===== config.mk =====
export PLATFORM = ihp-sg13g2
export DESIGN_NAME = k423_if_ras
export DESIGN_NICKNAME = d
export VERILOG_FILES = /design/src/rtl/k423_if_ras.sv
export SDC_FILE = /design/constraint.sdc
export NUM_CORES = 2
export LEC_CHECK = 0
export CELL_PAD_IN_SITES_DETAIL_PLACEMENT = 0
export CELL_PAD_IN_SITES_GLOBAL_PLACEMENT = 1
export CORE_ASPECT_RATIO = 1.1
export CORE_UTILIZATION = 46
export CTS_CLUSTER_SIZE = 5
export DETAILED_ROUTE_END_ITERATION = 10
export DONT_BUFFER_PORTS = 1
export PLACE_DENSITY = 0.85
export SLEW_MARGIN = 20
export SYNTH_ARGS = -nofsm -noshare
export SYNTH_HDL_FRONTEND = slang
export SYNTH_SLANG_ARGS = --single-unit

===== constraint.sdc =====
create_clock -name clk_i -period 12 [get_ports clk_i]
set_input_delay 2.4 -clock clk_i [delete_from_list [all_inputs] [get_ports clk_i]]
set_output_delay 2.4 -clock clk_i [all_outputs]
set_load 0.02 [all_outputs]

===== src/rtl/k423_if_ras.sv =====
// k423_if_ras: return address stack for the fetch-stage branch predictor.
//
// Two circular stacks are kept. The speculative stack is updated by the
// fetch-stage mini-decode (call/return flags and fetch PC). The committed
// stack is updated at retire. A flush reloads the speculative stack from the
// committed stack, including this cycle's retirement.
//
// Ports:
//   clk_i, rst_i       core clock, asynchronous active-high reset
//   flush_i            backend redirect: speculative <= committed (post-commit)
//   if_vld_i/if_pc_i   fetch accepted this cycle / its PC
//   dec_call_i/ret_i   mini-decode call / return flags
//   cmt_vld_i/cmt_pc_i retirement this cycle / its PC
//   cmt_call_i/ret_i   retiring instruction is a call / return
//   ras_vld_o          speculative stack non-empty
//   ras_tgt_o          speculative top entry (predicted return target)
//   ras_cnt_o          speculative occupancy
//
// Optional feature macro: K423_RAS_RECUR_CNT_EN
//   Adds an 8-bit recursion counter per entry, so repeated pushes of the same
//   return address bump a counter instead of allocating new entries.
//   Default build (macro undefined) has no counters.

`ifndef CORE_XLEN
`define CORE_XLEN 32
`endif

module k423_if_ras #(
  parameter int RAS_DEPTH = 8,
  parameter int RAS_PTR_W = $clog2(RAS_DEPTH)
) (
  input  logic                            clk_i,
  input  logic                            rst_i,
  input  logic                            flush_i,
  input  logic                            if_vld_i,
  input  logic [`CORE_XLEN-1:0]           if_pc_i,
  input  logic                            dec_call_i,
  input  logic                            dec_ret_i,
  input  logic                            cmt_vld_i,
  input  logic [`CORE_XLEN-1:0]           cmt_pc_i,
  input  logic                            cmt_call_i,
  input  logic                            cmt_ret_i,
  output logic                            ras_vld_o,
  output logic [`CORE_XLEN-1:0]           ras_tgt_o,
  output logic [$clog2(RAS_DEPTH+1)-1:0]  ras_cnt_o
);

  localparam int XLEN  = `CORE_XLEN;
  localparam int CNT_W = $clog2(RAS_DEPTH+1);

  typedef logic [XLEN-1:0] addr_t;

  typedef struct packed {
    logic [RAS_DEPTH-1:0][XLEN-1:0] ent;
`ifdef K423_RAS_RECUR_CNT_EN
    logic [RAS_DEPTH-1:0][7:0]      rc;
`endif
    logic [RAS_PTR_W-1:0]           ptr;
    logic [CNT_W-1:0]               cnt;
  } stk_t;

  // Return address: no compressed-instruction case, wraps modulo 2^XLEN.
  function automatic addr_t ret_addr(addr_t pc);
    return pc + addr_t'(4);
  endfunction

  function automatic stk_t stk_reset();
    stk_t s;
    s     = '0;
    s.ptr = RAS_PTR_W'(RAS_DEPTH-1);
    return s;
  endfunction

  // One clock of stack update for a given {fire, call, ret, pc}.
  function automatic stk_t stk_step(stk_t s, logic fire, logic call, logic ret,
                                    addr_t pc);
    stk_t                 n;
    addr_t                ra;
    logic [RAS_PTR_W-1:0] up;
    logic                 bump;
    logic                 unwind;
    n      = s;
    ra     = ret_addr(pc);
    up     = s.ptr + RAS_PTR_W'(1);
    bump   = 1'b0;
    unwind = 1'b0;
`ifdef K423_RAS_RECUR_CNT_EN
    bump   = (s.cnt != '0) && (s.ent[s.ptr] == ra) && (s.rc[s.ptr] != 8'hFF);
    unwind = (s.cnt != '0) && (s.rc[s.ptr] != 8'h00);
`endif
    if (fire) begin
      if (call && !ret) begin
        if (bump) begin
`ifdef K423_RAS_RECUR_CNT_EN
          n.rc[s.ptr] = s.rc[s.ptr] + 8'd1;
`endif
        end else begin
          // When full, up already points at the oldest entry, so it is
          // overwritten and cnt stays saturated.
          n.ptr    = up;
          n.ent[up] = ra;
`ifdef K423_RAS_RECUR_CNT_EN
          n.rc[up] = 8'h00;
`endif
          if (s.cnt != CNT_W'(RAS_DEPTH))
            n.cnt = s.cnt + CNT_W'(1);
        end
      end else if (ret && !call) begin
        if (unwind) begin
`ifdef K423_RAS_RECUR_CNT_EN
          n.rc[s.ptr] = s.rc[s.ptr] - 8'd1;
`endif
        end else if (s.cnt != '0) begin
          n.ptr = s.ptr - RAS_PTR_W'(1);
          n.cnt = s.cnt - CNT_W'(1);
        end
      end else if (call && ret) begin
        // Pop-then-push collapses to replacing the top entry; on an empty
        // stack the pop is a no-op, so it degenerates to a plain push.
        n.ent[s.ptr] = ra;
`ifdef K423_RAS_RECUR_CNT_EN
        n.rc[s.ptr] = 8'h00;
`endif
        if (s.cnt == '0) begin
          n.ent[up] = ra;
`ifdef K423_RAS_RECUR_CNT_EN
          n.rc[up] = 8'h00;
`endif
          n.ptr = up;
          n.cnt = CNT_W'(1);
        end
      end
    end
    return n;
  endfunction

  stk_t spec_q;
  stk_t cmt_q;
  stk_t spec_d;
  stk_t cmt_d;

  // Commit is never blocked; flush takes the post-commit copy and discards
  // this cycle's fetch update.
  always_comb begin
    cmt_d  = stk_step(cmt_q, cmt_vld_i, cmt_call_i, cmt_ret_i, cmt_pc_i);
    spec_d = stk_step(spec_q, if_vld_i, dec_call_i, dec_ret_i, if_pc_i);
    if (flush_i)
      spec_d = cmt_d;
  end

  always_ff @(posedge clk_i or posedge rst_i) begin
    if (rst_i) begin
      spec_q <= stk_reset();
      cmt_q  <= stk_reset();
    end else begin
      spec_q <= spec_d;
      cmt_q  <= cmt_d;
    end
  end

  assign ras_tgt_o = spec_q.ent[spec_q.ptr];
  assign ras_vld_o = (spec_q.cnt != '0);
  assign ras_cnt_o = spec_q.cnt;

endmodule


Word level (Yosys, flattened, before mapping)
Index checks and enable logic that the tools add are counted.
Widths: inputs -> output; s select.
{ "word_totals": {"reg_bits": 526, "inputBits": 73, "out_inout_bits": 37} }
{ "classes": {"n_addsub": 10, "n_lt_le_gt_ge": 8, "eq_ne": 5, "muxes": 33, "reduce_logical": 25} }
{ "op_table": {"columns": ["op", "n"], "rows": [
  ["$mux 263", 9],
  ["$bwmux 256", 6],
  ["$mux 256", 2],
  ["$demux 32 s3", 4],
  ["$mux 32", 5],
  ["$bmux 32 s3", 1],
  ["$add 32x3->32 const B", 2],
  ["$mux 7", 4],
  ["$lt 3x4->1 const B", 4],
  ["$reduce_bool 4->1", 4],
  ["$ge 3x1->1 const B", 4],
  ["$ne 4x4->1 const B", 3],
  ["$logic_and 1x1->1", 10],
  ["$add 4x1->4 const B", 2],
  ["$logic_not 4->1", 2],
  ["$mux 4", 2],
  ["$sub 4x1->4 const B", 2],
  ["$add 3x1->3 const B", 2],
  ["$sub 3x1->3 const B", 2],
  ["$reduce_and 5->1", 1],
  ["$logic_not 1->1", 4],
  ["$reduce_and 4->1", 1],
  ["$ne 3x2->1 const B", 1],
  ["$ne 3x3->1 const B", 1],
  ["other kinds (3)", 3]
]} }

Logic depth before layout (Yosys ltp)
{ "depth": {"ltp_word": 12, "ltp_mapped": 13} }

Least setup slack after synthesis
No wires, ideal clock.
{ "synth_timing": {"kind": "register to output", "start": "register spec_q[4] (netlist bit)", "end": "output ras_tgt_o[17]", "arrival_time_ns": 1.468, "required_ns": 9.600, "setup_slack_ns": 8.132, "path_stages_with_launch": 7, "n_path_buf": 4, "path_cell_list": "dfrbpq_1 buf_2 buf_2 buf_1 buf_1 mux4_1 mux2_1"} }
{ "synth_via": {"elab_chain_cells": 2} }
{ "synth_lines": {"columns": ["element", "line", "source"], "rows": [
  ["from (decl)", "137", "stk_t spec_q;"],
  ["from (signal assigned)", "153", "spec_q <= stk_reset();"],
  ["from (signal assigned)", "156", "spec_q <= spec_d;"],
  ["$bmux 32 s3", "161", "assign ras_tgt_o = spec_q.ent[spec_q.ptr];"],
  ["$mux 32 (implied by the code)", "161", null],
  ["to (decl)", "44", "output logic [`CORE_XLEN-1:0] ras_tgt_o,"]
]} }
No other way between the ends. The select of a mux whose other input is x is not followed.

Final worst setup path
{ "layout_timing": {"start": "register spec_q[5] (netlist bit)", "end": "output ras_tgt_o[13]"} }
Same word-level chain as after synthesis.

==> impl_metrics.json <==
{
  "holdBufCountCts": 0,
  "min_delay_path_depth": 2,
  "max_freq_mhz": 215,
  "syn-cell-area_um2": 49800,
  "cts_buffers": 123,
  "die_w_um": 349,
  "initial_core_util_pct": 46.7,
  "synthCells": 2941,
  "syn_nets": 3014,
  "final_nets": 3081,
  "r2r_end": "spec_q[66]$_DFFE_PP0P_",
  "hp-start": "spec_q[176]$_DFFE_PP0P_",
  "grt_use_total_pct": 13.0,
  "setup_ws_ns": 7.34,
  "antennaDiodeCount": 0,
  "finalSetupViolations": 0,
  "synth_cell_types": 34,
  "status": "finished with violations",
  "rows": 90,
  "vias": 24321,
  "nWellTaps": 0,
  "setup_tns_ns": 0,
  "grt_start_max_net_pins": 291,
  "syn_area_per_cell_um2": 16.9,
  "post-route-period-util_pct": 38.8,
  "cp_max_fo": 8,
  "cts_tree": "built",
  "failed_checks": "fanout limit",
  "n_fill_cell": 5752,
  "ant_nets": 0,
  "r2r_cells": 12,
  "place_ws_ns": 6.94,
  "hold_ws_ns": 0.284,
  "grt_pass1_wl_um": 195000,
  "hold_viol_final": 0,
  "ioPinCount": 110,
  "worstPathRequired_ns": 9.60,
  "clk_path_buf_depth": 3,
  "tightestPinTransition_ns": 1.09,
  "htreeDepth": 4,
  "ys_ff_latch": 526,
  "coreArea_um2": 107000,
  "die-area_um2": 133000,
  "synth_top_cell_by_area": "dfrbpq_1",
  "fin_area_um2": 54900,
  "post-cts-setup-buffers": 0,
  "globalplace.congestion": 0.560,
  "power.density_nw_per_um2": 143,
  "yosys_most_used_dff": "dfrbpq_1",
  "post-synth-top-count-cell": "dfrbpq_1",
  "yosys.area.top_type_share_pct": 51.7,
  "root_buffer": "buf_16",
  "drt_wl_total_um": 136000,
  "holdCritPathClass": "flop to flop",
  "arrival_ns": 2.26,
  "area_delta_synth_final_pct": 10.2,
  "drv_slew": 0,
  "skew_ns": 0.0126,
  "io_buffers": 0,
  "drv_fanout": 1,
  "rsz0062_at_grt": "no",
  "synth.area.top_cells": "dfrbpq_1 (52%), nand2_1 (7.1%), o21ai_1 (6.0%), a22oi_1 (5.9%), mux4_1 (4.9%)",
  "r2r_slack_ns": 8.49,
  "drv_cap": 0,
  "grt_pass1_vias": 23252,
  "synthTopCellsByCount": "dfrbpq_1 (526), nand2_1 (488), o21ai_1 (328)",
  "wl_per_cell_um": 45.0,
  "drc_errors": 0,
  "grt_antenna_before_repair": 0,
  "ctsResizeCount": 0,
  "min_to": "spec_q[176]$_DFFE_PP0P_",
  "viasPerCell": 8.07,
  "drtPass1Iterations": 7,
  "path_class": "flop to primary output",
  "cts.sink_count": 526,
  "max_slew_margin_pct": 56.7,
  "total_power_mw": 7.87,
  "cp-end-kind": "primary output",
  "clock_latency_ns": 0.36,
  "die_h_um": 380,
  "min_period_ns": 4.66,
  "dp_hpwl_um": 99700,
  "grt-ovfl-total": 0,
  "ys_warn_count": 1,
  "detail_route.iter0.violations": 2072,
  "drive_gt1_share_pct": 4.45,
  "startpoint_type": "flop",
  "clk_pin_slew_ns": 0.02,
  "dpl_cell_area_um2": 49000,
  "power_leakage_nw": 3620,
  "synth-seq-area-share_pct": 51.7,
  "peakVddDrop_v": 0.00260,
  "r2r-start": "ras_cnt_o[2]$_DFFE_PP0P_"
}
worst max-delay path: stages (launching register included):
cell,delay (ns)
dfrbpq_1,0.21
buf_1,0.21
buf_1,0.26
buf_1,0.34
buf_1,0.35
mux4_1,0.31
mux2_1,0.22
cells by family after synthesis:
family	count (synthesis)	synth area share (%)
and+or+nand+nor	938	15.1
DFF	526	51.7
AOI/OAI and AO/OA	839	16.7
xor gates and xnor gates	74	2.16
muxes	140	7.66
buffers and inverters	424	6.76
area by class of cell:
cell class / instances / area (um^2) / share of cell area, %
sequential: 526 / 25800 / 46.9
multi-input combinational: 1991 / 20700 / 37.7
clock buffer: 130 / 5880 / 10.7
timing repair buffer: 309 / 2240 / 4.08
inverter: 57 / 310 / 0.565
clock inverter: 1 / 5.44 / 0.00991
flip-flops by register name (all words and copies together), names as in the netlist:
name	cells
cmt_q	263
spec_q	259
ras_cnt_o	4
worst max path at each step:
stage	from	to	slack, ns	depth (start not counted)
2_1_floorplan	rst_i	cmt_q[0]$_DFF_PP0_	0.56	1
3_3_place_gp	flush_i	spec_q[66]$_DFFE_PP0P_	7.03	9
3_5_place_dp	flush_i	spec_q[61]$_DFFE_PP0P_	6.94	9
4_1_cts	flush_i	spec_q[61]$_DFFE_PP0P_	7.30	9
5_1_grt	flush_i	spec_q[61]$_DFFE_PP0P_	6.99	9
6_report	spec_q[5]$_DFFE_PP1P_	ras_tgt_o[13]	7.34	6
where the power goes:
group          internal, mW  switching (mW)
Clock                  1.56           0.654
Sequential             3.50           0.270
Combinational         0.751            1.13
through the flow:
step | utilization, % | instances
6_report | 51.5 | 3014
2_1_floorplan | - | 2941
3_3_place_gp | 46.0 | 2883
5_1_grt | 51.5 | 3014
3_5_place_dp | 46.0 | 2883
4_1_cts | 51.5 | 3014
per-layer routing:
metal / wire length, um / GRT usage, % / up-vias
Metal3: 60600 / 20.8 / 1417
Metal4: 11200 / 0.976 / 78
Metal2: 62800 / 31.4 / 11941
Metal1: - / - / 10885
Metal5: 908 / 0.0798 / -
layout by cell type, fill, tap and decap left out, drive strengths merged:
master	synthesis	layout
dfrbpq	526	526
nand2	489	489
buf	367	439
o21ai	328	328
a22oi	271	271
a21oi	191	191
nor2	186	186
mux2	76	76
nand3	66	66
mux4	64	64
inv	57	58
xnor2	44	44
and2	36	36
a21o	34	34
nand4	32	32
nor3	31	31
xor2	30	30
nand2b	24	24
nor2b	20	20
a221oi	15	15
or2	13	13
nor4	13	13
and3	12	12
nand3b	8	8
and4	4	4
or3	3	3
or4	1	1
Note: power is estimated with default switching activity, not from simulation.
